==> config.mk <==
export PLATFORM = ihp-sg13g2
export DESIGN_NAME = addr_calc_arb_flat
export DESIGN_NICKNAME = d
export VERILOG_FILES = /design/src/rtl/addr_calc_arb_if.sv /design/src/rtl/addr_calc_arb.sv /design/src/flat_wrapper.sv
export SDC_FILE = /design/constraint.sdc
export NUM_CORES = 1
export LEC_CHECK = 0
export ABC_AREA = 1
export BUFFER_PORTS_ARGS = -buffer_cell sg13g2_buf_2
export CORE_MARGIN = 20
export CORE_UTILIZATION = 45
export CTS_CLUSTER_DIAMETER = 150
export DETAILED_ROUTE_END_ITERATION = 6
export PLACE_DENSITY = 0.74
export SETUP_SLACK_MARGIN = 0.05
export SLEW_MARGIN = 25
export SYNTH_ARGS = -nofsm -noshare
export SYNTH_HDL_FRONTEND = slang
export SYNTH_SLANG_ARGS = --single-unit
==> constraint.sdc <==
create_clock -name clk -period 4.2 [get_ports clk]
set_input_delay 0 -clock clk [delete_from_list [all_inputs] [get_ports clk]]
set_output_delay 0 -clock clk [all_outputs]
set_load 0.03 [all_outputs]
==> src/rtl/addr_calc_arb_if.sv <==
// Shared RAM address bus: registered address, valid and direction.
// master drives addr/addr_valid/addr_wr, slave observes them.
interface addr_calc_arb_if #(
  parameter int ADDR_W = 32
) ();
  logic [ADDR_W-1:0] addr;
  logic              addr_valid;
  logic              addr_wr;

  modport master (
    output addr,
    output addr_valid,
    output addr_wr
  );

  modport slave (
    input addr,
    input addr_valid,
    input addr_wr
  );
endinterface

==> src/rtl/addr_calc_arb.sv <==
// Address generator and read/write arbiter for N_CH accelerator channels.
// Ports: clk/rst, offset/filesize job setup, ch_enable, rd/wr_pause,
//   bus (addr/addr_valid/addr_wr), rd_done/wr_done, busy, err.
module addr_calc_arb #(
  parameter int ADDR_W       = 32,
  parameter int N_CH         = 3,
  parameter int STRIDE_SHIFT = 2
) (
  input  logic              clk,
  input  logic              rst,
  input  logic [ADDR_W-1:0] offset,
  input  logic [ADDR_W-1:0] filesize,
  input  logic [N_CH-1:0]   ch_enable,
  input  logic [N_CH-1:0]   rd_pause,
  input  logic [N_CH-1:0]   wr_pause,
  addr_calc_arb_if.master   bus,
  output logic [N_CH-1:0]   rd_done,
  output logic [N_CH-1:0]   wr_done,
  output logic              busy,
  output logic              err
);

  localparam int CH_W = (N_CH > 1) ? $clog2(N_CH) : 1;

  localparam logic [1:0] S_IDLE = 2'd0;
  localparam logic [1:0] S_RUN  = 2'd1;
  localparam logic [1:0] S_DONE = 2'd2;

  logic [1:0]        state;
  logic [ADDR_W-1:0] base;
  logic [ADDR_W-1:0] words;
  logic [ADDR_W-1:0] rd_cnt;
  logic [ADDR_W-1:0] wr_cnt;
  logic [CH_W-1:0]   ch;
  logic              last_wr;
  logic [N_CH-1:0]   en_q;

  logic [CH_W-1:0]   en_idx;
  logic [N_CH-1:0]   ch_mask;
  logic [N_CH-1:0]   rise;
  logic              onehot;
  logic              multi;
  logic              en_ch;
  logic              fin;
  logic              rd_ok;
  logic              wr_ok;
  logic              go;
  logic              gnt_rd;
  logic              gnt_wr;
  logic              err_n;

  always_comb begin
    en_idx = '0;
    for (int i = 0; i < N_CH; i++) begin
      if (ch_enable[i]) en_idx = CH_W'(i);
    end
  end

  assign onehot  = (ch_enable != '0) &&
                   ((ch_enable & (ch_enable - 1'b1)) == '0);
  assign multi   = (ch_enable != '0) && !onehot;
  assign ch_mask = N_CH'(1) << ch;
  assign rise    = ch_enable & ~en_q;
  assign en_ch   = ch_enable[ch];
  assign fin     = (rd_cnt == words) && (wr_cnt == words);

  // A write may only follow a word that has already been read.
  assign rd_ok = (rd_cnt < words) && !rd_pause[ch];
  assign wr_ok = (wr_cnt < rd_cnt) && !wr_pause[ch];
  assign go    = (state == S_RUN) && en_ch && !fin;

  // Contested grants alternate; last_wr starts at 1 so read wins first.
  assign gnt_rd = go && rd_ok && (!wr_ok || last_wr);
  assign gnt_wr = go && wr_ok && !gnt_rd;

  // err fires on the edge of a bad pattern, not for as long as it is held.
  assign err_n =
    ((state == S_IDLE) && multi && (rise != '0)) ||
    ((state == S_RUN) && en_ch && ((rise & ~ch_mask) != '0));

  always_ff @(posedge clk) begin
    if (rst) begin
      state          <= S_IDLE;
      base           <= '0;
      words          <= '0;
      rd_cnt         <= '0;
      wr_cnt         <= '0;
      ch             <= '0;
      last_wr        <= 1'b1;
      en_q           <= '0;
      err            <= 1'b0;
      bus.addr       <= '0;
      bus.addr_valid <= 1'b0;
      bus.addr_wr    <= 1'b0;
    end else begin
      en_q           <= ch_enable;
      err            <= err_n;
      bus.addr_valid <= 1'b0;
      unique case (state)
        S_IDLE: begin
          if (onehot) begin
            base    <= offset;
            words   <= filesize >> STRIDE_SHIFT;
            ch      <= en_idx;
            rd_cnt  <= '0;
            wr_cnt  <= '0;
            last_wr <= 1'b1;
            if ((filesize >> STRIDE_SHIFT) == '0)
              state <= S_DONE;
            else
              state <= S_RUN;
          end
        end
        S_RUN: begin
          if (!en_ch) begin
            state <= S_IDLE;
          end else if (fin) begin
            state <= S_DONE;
          end else begin
            unique case (1'b1)
              gnt_rd: begin
                bus.addr       <= base + rd_cnt;
                bus.addr_wr    <= 1'b0;
                bus.addr_valid <= 1'b1;
                rd_cnt         <= rd_cnt + 1'b1;
                last_wr        <= 1'b0;
              end
              gnt_wr: begin
                bus.addr       <= base + wr_cnt;
                bus.addr_wr    <= 1'b1;
                bus.addr_valid <= 1'b1;
                wr_cnt         <= wr_cnt + 1'b1;
                last_wr        <= 1'b1;
              end
              default: ;
            endcase
          end
        end
        S_DONE: begin
          if (!en_ch) state <= S_IDLE;
        end
        default: state <= S_IDLE;
      endcase
    end
  end

  always_comb begin
    rd_done = '0;
    wr_done = '0;
    if (state != S_IDLE) begin
      rd_done[ch] = (rd_cnt == words);
      wr_done[ch] = (wr_cnt == words);
    end
  end

  assign busy = (state == S_RUN);

endmodule

==> src/flat_wrapper.sv <==
// flat-port wrapper written by rule: the top's interface ports become plain ports
module addr_calc_arb_flat 
#(
  parameter int ADDR_W       = 32,
  parameter int N_CH         = 3,
  parameter int STRIDE_SHIFT = 2
)
  (clk, rst, offset, filesize, ch_enable, rd_pause, wr_pause, rd_done, wr_done, busy, err, bus_addr, bus_addr_valid, bus_addr_wr);
  addr_calc_arb_if #(.ADDR_W(ADDR_W)) bus_i ();
  input  logic clk;
  input  logic rst;
  input  logic [ADDR_W-1:0] offset;
  input  logic [ADDR_W-1:0] filesize;
  input  logic [N_CH-1:0] ch_enable;
  input  logic [N_CH-1:0] rd_pause;
  input  logic [N_CH-1:0] wr_pause;
  output logic [N_CH-1:0] rd_done;
  output logic [N_CH-1:0] wr_done;
  output logic busy;
  output logic err;
  output wire logic [$bits(bus_i.addr)-1:0] bus_addr;
  output wire logic [$bits(bus_i.addr_valid)-1:0] bus_addr_valid;
  output wire logic [$bits(bus_i.addr_wr)-1:0] bus_addr_wr;
  assign bus_addr = bus_i.addr;
  assign bus_addr_valid = bus_i.addr_valid;
  assign bus_addr_wr = bus_i.addr_wr;
  addr_calc_arb #(.ADDR_W(ADDR_W), .N_CH(N_CH), .STRIDE_SHIFT(STRIDE_SHIFT)) u_core (.clk(clk), .rst(rst), .offset(offset), .filesize(filesize), .ch_enable(ch_enable), .rd_pause(rd_pause), .wr_pause(wr_pause), .bus(bus_i), .rd_done(rd_done), .wr_done(wr_done), .busy(busy), .err(err));
endmodule
==> ihp-sg13g2_excerpts/config.mk <==
# Some lines of ihp-sg13g2/config.mk
# A value set with ?= is a default, which the design's own settings replace.
export DONT_USE_CELLS += \
sg13g2_lgcp_1 \
sg13g2_sighold \
sg13g2_slgcp_1 \
sg13g2_dfrbp_2
export IO_PLACER_V ?= Metal2
export IO_PLACER_H ?= Metal3
export CORE_MARGIN ?= 17.5
export PLACE_DENSITY ?= 0.65
export MIN_ROUTING_LAYER    ?= Metal2
export MAX_ROUTING_LAYER    ?= Metal5
==> ihp-sg13g2_excerpts/tech.lef <==
# Some lines of ihp-sg13g2/lef/sg13g2_tech.lef
LAYER Metal2
  TYPE ROUTING ;
  DIRECTION VERTICAL ;
  PITCH 0.48 ;
  WIDTH 0.20 ;
END Metal2
LAYER Metal3
  TYPE ROUTING ;
  DIRECTION HORIZONTAL ;
  PITCH 0.42 ;
  WIDTH 0.20 ;
END Metal3
LAYER Metal4
  TYPE ROUTING ;
  DIRECTION VERTICAL ;
  PITCH 0.48 ;
  WIDTH 0.20 ;
END Metal4
LAYER Metal5
  TYPE ROUTING ;
  DIRECTION HORIZONTAL ;
  PITCH 0.42 ;
  WIDTH 0.20 ;
END Metal5
# Some lines of ihp-sg13g2/lef/sg13g2_stdcell.lef
SITE CoreSite
  CLASS CORE ;
  SIZE 0.48 BY 3.78 ;
END CoreSite
==> ihp-sg13g2_excerpts/setRC.tcl <==
# Some lines of ihp-sg13g2/setRC.tcl
# Resistance in kohm and capacitance in pF, per um of wire. Final timing uses extracted values instead.
set_layer_rc -layer Metal2 -resistance 2.53519E-03 -capacitance 1.69121E-04
set_layer_rc -layer Metal3 -resistance 1.54329E-03 -capacitance 1.82832E-04
set_layer_rc -layer Metal4 -resistance 6.31424E-04 -capacitance 1.66454E-04
set_layer_rc -layer Metal5 -resistance 6.84051E-04 -capacitance 8.57431E-05
set_wire_rc -signal -resistance 2.07259E-03 -capacitance 1.73072E-04
set_wire_rc -clock -resistance 2.48603E-03 -capacitance 1.44812E-04
==> ihp-sg13g2_excerpts/cells.lib <==
/* Excerpt of the cell library that the flow read, with its values unchanged. It holds, for a
   selection of cell families, the type with the most total area after synthesis (run 1). Some cells
   of the worst setup path after layout (run 1) are included. Delay tables are given for some arcs
   of that path. The other tables are samples, cut to their first index points. Everything else is
   left out. */
/* ihp-sg13g2/lib/sg13g2_stdcell_typ_1p20V_25C.lib */
library (sg13g2_stdcell_typ_1p20V_25C) {
  delay_model : table_lookup;
  capacitive_load_unit (1,pf);
  leakage_power_unit : "1pW";
  time_unit : "1ns";
  voltage_unit : "1V";
  nom_temperature : 25;
  nom_voltage : 1.2;
  operating_conditions (sg13g2_stdcell_typ_1p20V_25C) {
    process : 1;
    temperature : 25;
    voltage : 1.2;
  }
  power_lut_template (POWER_7x7ds1) {
    variable_1 : input_transition_time;
    variable_2 : total_output_net_capacitance;
  }
  lu_table_template (TIMING_DELAY_7x7ds1) {
    variable_1 : input_net_transition;
    variable_2 : total_output_net_capacitance;
  }
  power_lut_template (passive_POWER_7x1ds1) {
    variable_1 : input_transition_time;
  }
  cell (sg13g2_dfrbpq_1) {
    area : 48.9888;
    cell_leakage_power : 510.516;
    pin (Q) {
      direction : "output";
      function : "IQ";
    }
    pin (CLK) {
      direction : "input";
      capacitance : 0.00276968;
      internal_power () {
        rise_power (passive_POWER_7x1ds1) {
          index_1 ("0.0186, 0.0966, 0.174");
          values ( \
            "0.0110468, 0.0106605, 0.0106869" \
          );
        }
      }
    }
    pin (D) {
      direction : "input";
      capacitance : 0.00141962;
    }
    pin (RESET_B) {
      direction : "input";
      capacitance : 0.00508666;
    }
    ff (IQ,IQN) {
      clear : "RESET_B'";
      clocked_on : "CLK";
      next_state : "D";
    }
  }
  cell (sg13g2_inv_4) {
    area : 10.8864;
    pin (Y) {
      direction : "output";
      function : "!(A)";
      timing () {
        related_pin : "A";
        timing_sense : negative_unate;
        timing_type : combinational;
        cell_fall (TIMING_DELAY_7x7ds1) {
          index_1 ("0.0186, 0.0966, 0.174, 0.3294, 0.6408, 1.263, 2.5074");
          index_2 ("0.001, 0.0936, 0.156, 0.2592, 0.432, 0.72, 1.2");
          values ( \
            "0.0162646, 0.0721143, 0.106943, 0.164463, 0.260761, 0.421334, 0.688736", \
            "0.0319803, 0.117677, 0.155566, 0.214491, 0.310953, 0.471342, 0.73874", \
            "0.0399339, 0.151627, 0.196367, 0.260684, 0.359729, 0.520436, 0.787565", \
            "0.0498548, 0.202455, 0.260076, 0.338028, 0.4494, 0.616963, 0.884761", \
            "0.0632911, 0.277363, 0.355427, 0.458509, 0.59727, 0.791468, 1.07765", \
            "0.0809626, 0.381209, 0.492814, 0.63427, 0.822692, 1.06998, 1.41155", \
            "0.10351, 0.516585, 0.67809, 0.883321, 1.14304, 1.48649, 1.93155" \
          );
        }
      }
    }
    pin (A) {
      direction : "input";
      capacitance : 0.0112211;
    }
  }
  cell (sg13g2_nand2_1) {
    area : 7.2576;
    cell_leakage_power : 81.2456;
    pin (Y) {
      direction : "output";
      function : "!(A*B)";
    }
    pin (A) {
      direction : "input";
      capacitance : 0.00288593;
    }
    pin (B) {
      direction : "input";
      capacitance : 0.00297812;
    }
  }
  cell (sg13g2_nand3_1) {
    area : 9.072;
    pin (Y) {
      direction : "output";
      function : "!(A*B*C)";
      timing () {
        related_pin : "A";
        timing_sense : negative_unate;
        timing_type : combinational;
        cell_rise (TIMING_DELAY_7x7ds1) {
          index_1 ("0.0186, 0.0966, 0.174, 0.3294, 0.6408, 1.263, 2.5074");
          index_2 ("0.001, 0.0234, 0.039, 0.0648, 0.108, 0.18, 0.3");
          values ( \
            "0.0256186, 0.0893872, 0.132626, 0.204086, 0.323584, 0.523091, 0.854981", \
            "0.0492942, 0.132368, 0.176997, 0.248766, 0.368561, 0.568178, 0.900278", \
            "0.0610425, 0.166523, 0.216295, 0.290763, 0.410918, 0.610094, 0.942383", \
            "0.0764684, 0.219743, 0.282208, 0.3685, 0.496372, 0.6983, 1.03041", \
            "0.093772, 0.296743, 0.380926, 0.493789, 0.64748, 0.868578, 1.20932", \
            "0.109851, 0.394886, 0.516224, 0.669968, 0.874703, 1.14801, 1.53438", \
            "0.116703, 0.512206, 0.685813, 0.909425, 1.19502, 1.56868, 2.06045" \
          );
        }
      }
    }
    pin (A) {
      direction : "input";
      capacitance : 0.00287977;
    }
    pin (B) {
      direction : "input";
      capacitance : 0.00300949;
    }
    pin (C) {
      direction : "input";
      capacitance : 0.00297917;
    }
  }
  cell (sg13g2_nor2_1) {
    area : 7.2576;
    cell_leakage_power : 82.9235;
    pin (Y) {
      direction : "output";
      function : "!(A+B)";
      internal_power () {
        related_pin : "B";
        rise_power (POWER_7x7ds1) {
          index_1 ("0.0186, 0.0966");
          index_2 ("0.001, 0.0234, 0.039");
          values ( \
            "0.00214703, 0.00254861, 0.00255102", \
            "0.00206685, 0.00230515, 0.00233929" \
          );
        }
      }
    }
    pin (A) {
      direction : "input";
      capacitance : 0.00304068;
    }
    pin (B) {
      direction : "input";
      capacitance : 0.00291906;
    }
  }
}
Use of the excerpt's cells after synthesis (run 1):

Instances and area
* dfrbpq_1: count 169, total area 8279.1 µm²
* nor2_1: count 194, total area 1408.0 µm²
* nand2_1: count 192, total area 1393.5 µm²
* nand3_1: count 36, total area 326.6 µm²
* inv_4: count 3, total area 32.7 µm²
* other types (31): count 866, total area 7814.5 µm²
* total: count 1460, total area 19254.3 µm²

Worst setup path after layout (run 1), arc by arc:

Extracted parasitics: loads include the wires, and delays are computed at the effective capacitance, not at the whole load.

* kind: register -> register
* clock arrival at the launching flip-flop: 0.3657 ns

Arc by arc
* dfrbpq_2: arc CLK->Q, edges rise->rise, wire delay to the input 0.0000 ns, slew at the input 0.0241 ns, load capacitance 0.0274 pF, cell delay 0.2113 ns
* inv_4: arc A->Y, edges rise->fall, wire delay to the input 0.0003 ns, slew at the input 0.0670 ns, load capacitance 0.0218 pF, cell delay 0.0426 ns
* nand2_2: arc A->Y, edges fall->rise, wire delay to the input 0.0003 ns, slew at the input 0.0299 ns, load capacitance 0.0120 pF, cell delay 0.0399 ns
* nand2_2: arc A->Y, edges rise->fall, wire delay to the input 0.0001 ns, slew at the input 0.0416 ns, load capacitance 0.0074 pF, cell delay 0.0488 ns
* nor4_2: arc C->Y, edges fall->rise, wire delay to the input 0.0000 ns, slew at the input 0.0372 ns, load capacitance 0.0099 pF, cell delay 0.1509 ns
* nand3_1: arc B->Y, edges rise->fall, wire delay to the input 0.0001 ns, slew at the input 0.1422 ns, load capacitance 0.0161 pF, cell delay 0.1917 ns
* nor2_1: arc B->Y, edges fall->rise, wire delay to the input 0.0003 ns, slew at the input 0.1607 ns, load capacitance 0.0049 pF, cell delay 0.0966 ns
* nand4_1: arc A->Y, edges rise->fall, wire delay to the input 0.0000 ns, slew at the input 0.0803 ns, load capacitance 0.0064 pF, cell delay 0.1223 ns
* nor2_2: arc A->Y, edges fall->rise, wire delay to the input 0.0000 ns, slew at the input 0.1207 ns, load capacitance 0.0166 pF, cell delay 0.1205 ns
* a21o_2: arc A1->X, edges rise->rise, wire delay to the input 0.0004 ns, slew at the input 0.0931 ns, load capacitance 0.0206 pF, cell delay 0.1555 ns
* buf_1: arc A->X, edges rise->rise, wire delay to the input 0.0003 ns, slew at the input 0.0580 ns, load capacitance 0.0066 pF, cell delay 0.0831 ns
* nor2_2: arc B->Y, edges rise->fall, wire delay to the input 0.0001 ns, slew at the input 0.0372 ns, load capacitance 0.0188 pF, cell delay 0.0501 ns
* (+27 left out)
* nand2_2: arc A->Y, edges fall->rise, wire delay to the input 0.0000 ns, slew at the input 0.0364 ns, load capacitance 0.0124 pF, cell delay 0.0424 ns
* nand2_2: arc A->Y, edges rise->fall, wire delay to the input 0.0001 ns, slew at the input 0.0459 ns, load capacitance 0.0064 pF, cell delay 0.0478 ns
* nand2_2: arc A->Y, edges fall->rise, wire delay to the input 0.0000 ns, slew at the input 0.0359 ns, load capacitance 0.0141 pF, cell delay 0.0450 ns
* nand2_2: arc A->Y, edges rise->fall, wire delay to the input 0.0001 ns, slew at the input 0.0494 ns, load capacitance 0.0097 pF, cell delay 0.0567 ns
* nand3_1: arc A->Y, edges fall->rise, wire delay to the input 0.0001 ns, slew at the input 0.0454 ns, load capacitance 0.0116 pF, cell delay 0.0669 ns
* nand2_2: arc A->Y, edges rise->fall, wire delay to the input 0.0001 ns, slew at the input 0.0703 ns, load capacitance 0.0134 pF, cell delay 0.0725 ns
* nand2_2: arc A->Y, edges fall->rise, wire delay to the input 0.0001 ns, slew at the input 0.0578 ns, load capacitance 0.0064 pF, cell delay 0.0390 ns
* nand2_2: arc A->Y, edges rise->fall, wire delay to the input 0.0000 ns, slew at the input 0.0318 ns, load capacitance 0.0080 pF, cell delay 0.0472 ns
* o21ai_1: arc A1->Y, edges fall->rise, wire delay to the input 0.0001 ns, slew at the input 0.0389 ns, load capacitance 0.0160 pF, cell delay 0.1801 ns
* buf_1: arc A->X, edges rise->rise, wire delay to the input 0.0002 ns, slew at the input 0.1877 ns, load capacitance 0.0085 pF, cell delay 0.1288 ns
* xor2_1: arc A->X, edges rise->rise, wire delay to the input 0.0001 ns, slew at the input 0.0481 ns, load capacitance 0.0090 pF, cell delay 0.1332 ns
* a22oi_1: arc B2->Y, edges rise->fall, wire delay to the input 0.0001 ns, slew at the input 0.0994 ns, load capacitance 0.0019 pF, cell delay 0.0648 ns

* arrival: 4.2338 ns
* required time: 4.4444 ns
* slack: 0.2106 ns

==> metrics.txt, run 1 <==
status=finished, violations left; failing checks=fanout limit; worst flop-to-flop path endpoint=u_core.bus.addr[27]$_SDFFE_PP0P_; Slowest cell on crit path=dfrbpq_2; antenna violations before repair=0; final layout net count=1,988; Pwr Density=~180 nW/um^2; Tap Cells=0; ant diodes=0; Peak VDD IR=4.540 mV; drc violations=0; Root Driver=buf_8; grt ovf=0; Ports=between 100 and 150; vias per cell=roughly 5.6; crit path max fanout=6; f_max=about 0.25 GHz; CP Capture Type=flop; sequential share of the synthesized area=43.00%; unrepaired setup endpoints after global routing=true; via count=between 10,000 and 15,000; Seq pwr share=52.0%; TritonCTS clock tree=done; CTS Sinks=about 170; CP max stage delay=0.21 ns; vias in the first global route=~11,000; max-cap viol count=0; Die Ht=about 250 um; GRT Util Overall=about a tenth; drt first pass iters=5; worst setup margin=0.2107 ns; worst skew pair latency=0.37 ns; pin slew with the least headroom to its limit=~0.39 ns; Metal3 wire length=20,960 um; Critical Path AT=between 4 and 5 ns; clock power share=37.7%; num rows=between 50 and 60; most common cell after layout, fill and taps aside=nor2_1; Critical Path Source=u_core.rd_cnt[23]$_SDFFE_PP0P_; synthesis-stage register bit count=about 170; Tcrit/Tclk final=94.98%; clock slew at reported path FFs=about 0.03 ns; Sw Ratio=19.48%; Synthesis Warnings=1; P_sw=0.8722 mW; total internal power=~3.6 mW; H-tree depth=5; Total Wirelength=45,060 um; DRT Metal2 WL=about 22,000 um; largest net degree at the start of global routing=17; first-pass GRT wire length=~70,000 um; cells after synthesis=about 1,500; critical path required time=approximately 4.4 ns; Final Max Tran Viols=0; Worst slew margin=84.54%; CTS Buf Count=between 40 and 50; HPWL after DPL=roughly 36,000 um; per-cell routed wire length=between 20 and 25 um; Clock Tree Buf Depth=3; IO buf count=~110; LEAKAGE=around 1200 nW; synth unique cells=36; Die X=around 250 um; Crit Path Class=flop to flop; startpoint types=flop; share of cells above drive strength 1=14.69%; Hold Fails Final Rpt=0; Core ar.=roughly 42,000 um^2; R2R depth=50; DR top layer=Metal5; Initial DRC Count=roughly 570; R2R setup slack=0.21 ns; die area=between 60,000 and 70,000 um^2; Routed Antenna Nets=0; Place WS=0.1725 ns; part of the power in combinational logic=10.3%; syn avg cell area=roughly 13 um^2; most frequent CP cell=nand2_2; crit path capture=u_core.bus.addr[27]$_SDFFE_PP0P_; Post-Route Utilization=between 50 and 60%; RR Startpoint=u_core.rd_cnt[23]$_SDFFE_PP0P_; pins over their fanout limit=1; Max Clock Skew=between 0.005 and 0.006 ns; most common flop cell mapped by yosys=dfrbpq_1; initial core utilization=about 46%; Final Setup Violations=0; Metal4 wire length=~2500 um; GPL Wtd Cong=0.5502; area grow syn2layout=27.35%; min-delay worst type=input port to flop; Post-Syn Area=roughly 19,000 um^2; minimum clock period=approximately 4.0 ns; commonest non-fill, non-tap cells in the layout=nor2_1, inv_1, nand2_1, tiehi, dfrbpq_1
[through the flow]
step                      setup TNS (ns)  hold WS [ns]  area, um^2  std cells  total power [mW]
after floorplan                        0       0.09013       20480       1628             2.606
after global placement                 0        0.1948       21520       1763             2.743
after detailed placement               0        0.2014       21520       1763             2.755
after CTS                              0       0.06057       24150       1887             4.469
after global routing             -0.2489        0.1790       24520       1920             4.617
final                                  0        0.1855       24520       1920             4.477
[cell families (layout without fill, tap and decap cells)]
| logic type | Yosys count | after routing | synth area share, % |
|---|---|---|---|
| buffers and inverters | 274 | 566 | 9.442 |
| other | 1 | 169 | 0.03769 |
| XOR/XNOR | 43 | 43 | 3.242 |
| flip-flops | 169 | 169 | 43.00 |
| AND/OR/NAND/NOR | 646 | 646 | 27.96 |
| AO/OA/AOI/OAI | 327 | 327 | 16.32 |
[cell usage after synthesis, types with 8 or more instances]
library cell  instances  area [um^2]
nor2b_1              14        127.0
nand2_1             192         1393
dfrbpq_1            169         8279
a221oi_1             13        188.7
o21ai_1             139         1261
xnor2_1              31        450.0
inv_2                17        123.4
nor3_1               73        662.3
nand2_2              34        370.1
nor4_1               17        185.1
nand3_1              36        326.6
inv_1               181        985.2
buf_1                48        348.4
buf_2                13        117.9
xor2_1               12        174.2
nand4_1              16        174.2
buf_4                 8        116.1
nor2_1              194         1408
nand2b_1             34        308.4
a21oi_1             121         1098
a22oi_1              51        553.3
nor2_2               16        174.2
[worst min-delay path by stage]
stage / from / to / slack, ns / cells after the start
after floorplan: ch_enable[0] / u_core.en_q[0]$_SDFF_PP0_ / 0.09 / 1
after global placement: ch_enable[0] / u_core.en_q[0]$_SDFF_PP0_ / 0.19 / 2
after detailed placement: ch_enable[0] / u_core.en_q[0]$_SDFF_PP0_ / 0.20 / 2
after CTS: rd_pause[1] / u_core.last_wr$_SDFFE_PP1P_ / 0.06 / 7
after global routing: ch_enable[0] / u_core.en_q[0]$_SDFF_PP0_ / 0.18 / 3
final: rd_pause[1] / u_core.rd_cnt[0]$_SDFFE_PP0P_ / 0.19 / 9
[area by class of cell]
type,count,area [um^2]
Tie cell,169,1227
Timing Repair Buffer,307,3045
Clock inverter,9,48.99
Sequential cell,169,8301
Clock buffer,49,1504
Fill cell,2322,17610
Inverter,201,1150
Multi-Input combinational cell,1016,9248
[flip-flops by register name, summed over array words and instances, names as in the netlist]
register	count
u_core.bus.addr_valid	1
u_core.bus.addr_wr	1
u_core.ch	2
u_core.state	2
u_core.en_q	3
u_core.err	1
u_core.wr_cnt	32
u_core.base	32
u_core.bus.addr	32
u_core.last_wr	1
u_core.rd_cnt	32
u_core.words	30
[power groups by stage]
stage | clock, mW | sequential [mW] | combinational (mW)
final | 1.69 | 2.33 | 0.461
after global routing | 1.77 | 2.34 | 0.512
after CTS | 1.69 | 2.33 | 0.448
after detailed placement | 0 | 2.35 | 0.408
after global placement | 0 | 2.34 | 0.399
after floorplan | 0 | 2.35 | 0.253
[layer usage]
metal / vias up / global-route usage, %
Metal1: 5662 / -
Metal2: 4742 / 22.27
Metal3: 401 / 16.50
Metal4: 10 / 0.5633
Metal5: - / 0
[critical path: cells and delay by family, from the launching register on]
family                 cells  cell delay (ns)
AO/OA/AOI/OAI              4             0.45
buffers and inverters      5             0.47
flip-flops                 1             0.21
XOR/XNOR                   2             0.25
AND/OR/NAND/NOR           39             2.48
[timing repair]
action | CTS | global route
resized for setup | 0 | 39
setup endpoints to repair | 0 | 12
hold endpoints to repair | 78 | 0
setup buffers | 0 | 35
hold buffers | 66 | 0
Power figures use the tool's default switching activity.
==> run 2, diff against run 1 <==
--- a/config.mk
+++ b/config.mk
@@ -12,4 +12,5 @@
 export CTS_CLUSTER_DIAMETER = 150
 export DETAILED_ROUTE_END_ITERATION = 6
+export MAX_ROUTING_LAYER = Metal4
 export PLACE_DENSITY = 0.74
 export SETUP_SLACK_MARGIN = 0.05
==> constraint.sdc (replaced) <==
create_clock -name clk -period 4.2 [get_ports clk]
set_input_delay 0 -clock clk [delete_from_list [all_inputs] [get_ports clk]]
set_output_delay 0 -clock clk [all_outputs]
set_load 0.005 [all_outputs]
==> run 2 against run 1 <==
The flow still finishes with violations (fanout limit). Non-clock buffer count up 10. First-iteration DRC count rose by 6.3%. Sequential power barely moved. Clock skew increased by 0.0034 ns. Critical endpoint is now u_core.bus.addr[31]$_SDFFE_PP0P_. Largest cell class unchanged.
==> metrics.txt, run 2 (synthesis results as in run 1) <==
Slowest cell on crit path=dfrbpq_1; minimum clock period=3.991 ns; crit path max fanout=6; Die Ht=roughly 250 um; startpoint types=flop; num rows=54; largest net degree at the start of global routing=17; setup TNS=0 ns; min-delay worst type=input port to flop; worst skew pair latency=around 0.38 ns; Storage cell area=8315 um^2; Pwr Density=between 150 and 200 nW/um^2; CTS Sinks=~170; critical path required time=between 4 and 5 ns; Routed Antenna Nets=0; Clock Tree Buf Depth=3; total power=between 4 and 5 mW; failing checks=fanout limit; Metal4 wire length=2596 um; Crit Path Class=flop to flop; per-cell routed wire length=23.45 um; vias in the first global route=roughly 11,000; Hold Path Sink=u_core.rd_cnt[0]$_SDFFE_PP0P_; dpl cell area=approximately 22,000 um^2; Initial DRC Count=~600; IO buf count=roughly 110; Critical Path AT=around 4.3 ns; Die X=~250 um; Post-Route Utilization=between 50% and 60%; Final Setup Violations=0; Peak VDD IR=around 6.2 mV; worst flop-to-flop path endpoint=u_core.bus.addr[31]$_SDFFE_PP0P_; CP Capture Type=flop; Ports=around 120; Place WS=roughly 0.17 ns; DRT Metal2 WL=21,560 um; Post-Place Cells=between 1,500 and 2,000; via count=10,850; unrepaired setup endpoints after global routing=true; pin slew with the least headroom to its limit=just under 0.4 ns; Total Wirelength=about 45,000 um; P_sw=around 0.86 mW; GRT Util Overall=13.40%; Metal3 wire length=about 21,000 um; Root Driver=buf_8; area grow syn2layout=28.00%; total internal power=between 3 and 4 mW; most frequent CP cell=nand2_2; Seq pwr share=52.2%; R2R depth=52; clock power share=between 30% and 40%; Max Clock Skew=~0.0087 ns; initial core utilization=45.71%; LEAKAGE=approximately 1200 nW; Final Max Tran Viols=0; multi-input logic area=9262 um^2; CP max stage delay=roughly 0.25 ns; Worst slew margin=between 80% and 90%; first-pass GRT wire length=approximately 70,000 um; Finished Layout Cells=1,930; vias per cell=about 5.6; worst setup margin=approximately 0.21 ns; Hold Fails Final Rpt=0; status=finished, violations left; part of the power in combinational logic=about a tenth; drt first pass iters=5; hold_sp=rd_pause[1]; Tcrit/Tclk final=95.03%; TritonCTS clock tree=done; final layout net count=around 2,000; RR Startpoint=u_core.wr_cnt[10]$_SDFFE_PP0P_; clock slew at reported path FFs=roughly 0.030 ns; Sw Ratio=a little under a fifth; die area=60,940 um^2; HPWL after DPL=about 36,000 um; pins over their fanout limit=1; Hold WS=around 0.16 ns; final-layout fill cell count=~2,300; R2R setup slack=around 0.21 ns; commonest non-fill, non-tap cells in the layout=nor2_1, nand2_1, inv_1, tiehi, dfrbpq_1; most common cell after layout, fill and taps aside=nor2_1; CTS Buf Count=49; H-tree depth=5; grt ovf=0; drc violations=0; final instance area=around 25,000 um^2; Core ar.=around 42,000 um^2; f_max=about 0.25 GHz; max-cap viol count=0; share of cells above drive strength 1=between 10% and 20%; Worst Hold Depth=9; ant diodes=0; Tap Cells=0; antenna violations before repair=0; GPL Wtd Cong=slightly below 0.7
==> run 2: cell types whose count changed in the layout (fill, tap and decap cells not counted), moves of 2 or more <==
| cell | change |
|---|---|
| nor3_1 | -2 |
| inv_2 | +6 |
| dfrbpq_1 | -8 |
| inv_1 | -7 |
| dfrbpq_2 | +8 |
| nor3_2 | +2 |
| buf_1 | +9 |
==> run 2: worst max path at each step <==
stage	startpoint	endpoint	slack, ns	cells past startpoint
floorplan	u_core.rd_cnt[23]$_SDFFE_PP0P_	u_core.bus.addr[29]$_SDFFE_PP0P_	0.68	52
global placement	u_core.rd_cnt[5]$_SDFFE_PP0P_	u_core.bus.addr[30]$_SDFFE_PP0P_	0.25	48
detailed placement	u_core.rd_cnt[11]$_SDFFE_PP0P_	u_core.bus.addr[30]$_SDFFE_PP0P_	0.17	49
CTS	u_core.rd_cnt[11]$_SDFFE_PP0P_	u_core.bus.addr[29]$_SDFFE_PP0P_	0.14	47
global route	u_core.rd_cnt[25]$_SDFFE_PP0P_	u_core.bus.addr[29]$_SDFFE_PP0P_	-0.12	52
finish	u_core.wr_cnt[10]$_SDFFE_PP0P_	u_core.bus.addr[31]$_SDFFE_PP0P_	0.21	52
==> run 2: what timing repair did <==
| action | CTS | global route |
|---|---|---|
| hold endpoints to repair | 78 | 0 |
| setup buffers | 0 | 44 |
| resized for setup | 0 | 57 |
| hold buffers | 66 | 0 |
| endpoints found under the setup margin | 0 | 12 |
==> run 2: cell type report <==
class	instances	share of cell area (%)
clock inverters	9	0.1987
multi-input cells	1016	37.58
flip-flops and latches	169	33.74
repair buffers	317	12.68
clock buffers	49	6.102
inverters	201	4.733
tie cells	169	4.976
==> run 2: routing by layer <==
metal	part of all wire [%]	vias up	GRT usage [%]
Metal5	0	-	-
Metal2	48	4783	22.27
Metal3	47	388	16.50
Metal4	5.7	0	0.5775
Metal1	-	5675	-
==> run 2: worst max-delay path: cells and delay by family (launching register included) <==
family | cells | cell delay [ns]
AO/OA/AOI/OAI | 5 | 0.69
buffers and inverters | 2 | 0.17
flip-flops | 1 | 0.25
AND/OR/NAND/NOR | 45 | 2.77
==> run 2: power by group through the flow <==
stage | clock network [mW] | logic, mW | registers, mW
6_report | 1.69 | 0.452 | 2.33
5_1_grt | 1.77 | 0.502 | 2.34
3_3_place_gp | 0 | 0.379 | 2.34
2_1_floorplan | 0 | 0.252 | 2.34
3_5_place_dp | 0 | 0.388 | 2.35
4_1_cts | 1.69 | 0.429 | 2.33
==> run 3, diff against run 2 <==
Settings changed: GPL_TIMING_DRIVEN set to 0.
==> run 3 against run 2 <==
Largest cell class unchanged. Sequential cell count did not move. Wire length up 16%. Sequential power about the same. Fmax down 14%. The run ends with fanout limit, setup timing unresolved. Count of clock-buffer cells in the layout unchanged. Cell area rose by 3.9%. Highest routed layer unchanged. Final cell count rose by 5.5%. Clock skew hardly changed.
==> metrics.txt, run 3 (synthesis results as in run 1) <==
first-pass GRT wire length=slightly below 80,000 um; Place WS=-0.5237 ns; commonest non-fill, non-tap cells in the layout=buf_1, nor2_1, inv_1, nand2_1, tiehi; final instance area=around 26,000 um^2; H-tree depth=5; worst flop-to-flop path endpoint=u_core.bus.addr[3]$_SDFFE_PP0P_; num rows=54; Pwr Density=176.4 nW/um^2; RR Startpoint=u_core.rd_cnt[2]$_SDFFE_PP0P_; most frequent CP cell=buf_1; dpl cell area=21,840 um^2; Tcrit/Tclk final=110.3%; Hold Path Sink=u_core.rd_cnt[0]$_SDFFE_PP0P_; Metal2 Use GR=roughly a quarter; most common cell after layout, fill and taps aside=buf_1; unrepaired setup endpoints after global routing=true; largest net degree at the start of global routing=17; Max Clock Skew=0.008216 ns; Worst Hold Depth=9; GRT Util Overall=approximately 15%; clock slew at reported path FFs=~0.030 ns; hold_sp=rd_pause[1]; setup TNS=-1.560 ns; startpoint types=flop; Critical Path AT=approximately 5 ns; vias per cell=around 5.8; HPWL after DPL=~40,000 um; per-cell routed wire length=around 26 um; die area=60,940 um^2; min-delay worst type=input port to flop; ant diodes=0; Critical Path Source=u_core.rd_cnt[2]$_SDFFE_PP0P_; CP max stage delay=about 0.23 ns; total internal power=approximately 3.6 mW; Sw Ratio=roughly 20%; Post-Route Utilization=between 60% and 70%; Hold Fails Final Rpt=0; Worst slew margin=83.07%; Initial DRC Count=between 700 and 800; worst skew pair latency=approximately 0.38 ns; IO buf count=approximately 110; Clock Tree Buf Depth=3; grt ovf=0; final layout net count=about 2,100; Die X=approximately 250 um; Routed Antenna Nets=0; status=finished, violations left; GPL Wtd Cong=0.6897; vias in the first global route=roughly 11,000; share of cells above drive strength 1=between 10% and 20%; pins over their fanout limit=1; critical path required time=4.44 ns; minimum clock period=between 4 and 5 ns; P_sw=around 0.9 mW; Slowest cell on crit path=o21ai_1; R2R setup slack=-0.43 ns; crit path max fanout=4; worst setup margin=-0.4326 ns; Peak VDD IR=4.570 mV; Die Ht=between 200 and 250 um; initial core utilization=45.71%; GRT Metal3 Usage=a little under a fifth; max-cap viol count=0; Seq pwr share=around 50%; clock power share=~38%; f_max=between 0.2 and 0.25 GHz; GRT busiest layer=Metal2; CP Capture Type=flop; Crit Path Class=flop to flop; Finished Layout Cells=between 2,000 and 2,500; Core ar.=about 42,000 um^2; antenna violations before repair=0; CTS Sinks=169; drt first pass iters=5; Post-Place Cells=1,788; via count=around 12,000; final-layout fill cell count=~2,200; TritonCTS clock tree=done; Ports=approximately 120; Total Wirelength=between 50,000 and 60,000 um; part of the power in combinational logic=about 11%; area grow syn2layout=33.03%; pin slew with the least headroom to its limit=0.4244 ns; Root Driver=buf_8; LEAKAGE=roughly 1200 nW; R2R depth=between 50 and 60; Metal4 usage=less than 1%; Final Setup Violations=8; drc violations=0; CTS Buf Count=49; Final Max Tran Viols=0; Tap Cells=0; failing checks=fanout limit, setup timing
==> run 3: cell types whose count changed in the layout (fill, tap and decap cells not counted), moves of 9 or more <==
cell	previous run	this run
buf_1	130	201
buf_2	120	140
dfrbpq_1	149	165
dfrbpq_2	20	4
buf_4	1	10
==> run 3: final cells by class <==
class	count	area (um^2)	share of cell area, %
Clock inverter	9	48.99	0.1912
Buffer	73	691.3	2.699
Tie cell	169	1227	4.788
Inverter	201	1150	4.491
Clock buffer	49	1504	5.872
Timing Repair Buffer	351	3440	13.43
Multi-Input combinational cell	1016	9268	36.18
Sequential cell	169	8286	32.35
==> run 3: worst max-delay path by stage <==
stage	slack, ns	end
3_3_place_gp	-0.15	u_core.bus.addr[29]$_SDFFE_PP0P_
6_report	-0.43	u_core.bus.addr[3]$_SDFFE_PP0P_
5_1_grt	-0.63	u_core.bus.addr[3]$_SDFFE_PP0P_
4_1_cts	0.05	u_core.bus.addr[2]$_SDFFE_PP0P_
3_5_place_dp	-0.52	u_core.bus.addr[31]$_SDFFE_PP0P_
2_1_floorplan	0.68	u_core.bus.addr[29]$_SDFFE_PP0P_
==> run 3: power by group through the flow <==
stage / clock (mW) / sequential, mW / combinational, mW
floorplan: 0 / 2.34 / 0.252
global placement: 0 / 2.34 / 0.387
detailed placement: 0 / 2.34 / 0.418
CTS: 1.70 / 2.33 / 0.474
global route: 1.77 / 2.33 / 0.543
finish: 1.70 / 2.33 / 0.497
==> run 3: timing repair <==
action                                  4_1_cts  5_1_grt
hold endpoints to repair                     70        0
pin swaps                                    21       20
resized for setup                            16       37
hold buffers                                 67        0
endpoints found under the setup margin       14       17
setup buffers                                86       65
==> run 3: metal layers <==
layer / wire, um / vias up / share of wire (%)
Metal5: 0 / - / 0
Metal4: 3936 / 0 / 7.5
Metal3: 23370 / 600 / 45
Metal2: 25190 / 5281 / 48
Metal1: - / 5900 / -
==> run 3: through the flow <==
step | hold WS [ns] | power, mW
2_1_floorplan | 0.09013 | 2.587
3_3_place_gp | 0.1955 | 2.729
3_5_place_dp | 0.1964 | 2.762
4_1_cts | 0.05255 | 4.499
5_1_grt | 0.1860 | 4.650
6_report | 0.1901 | 4.520
==> run 3: critical path: cells and delay by family (launching register included) <==
kind            cells  cell delay, ns
compound gates      2            0.30
flops               1            0.21
buf+inv            31            2.37
xor+xnor            1            0.12
simple gates       22            1.48
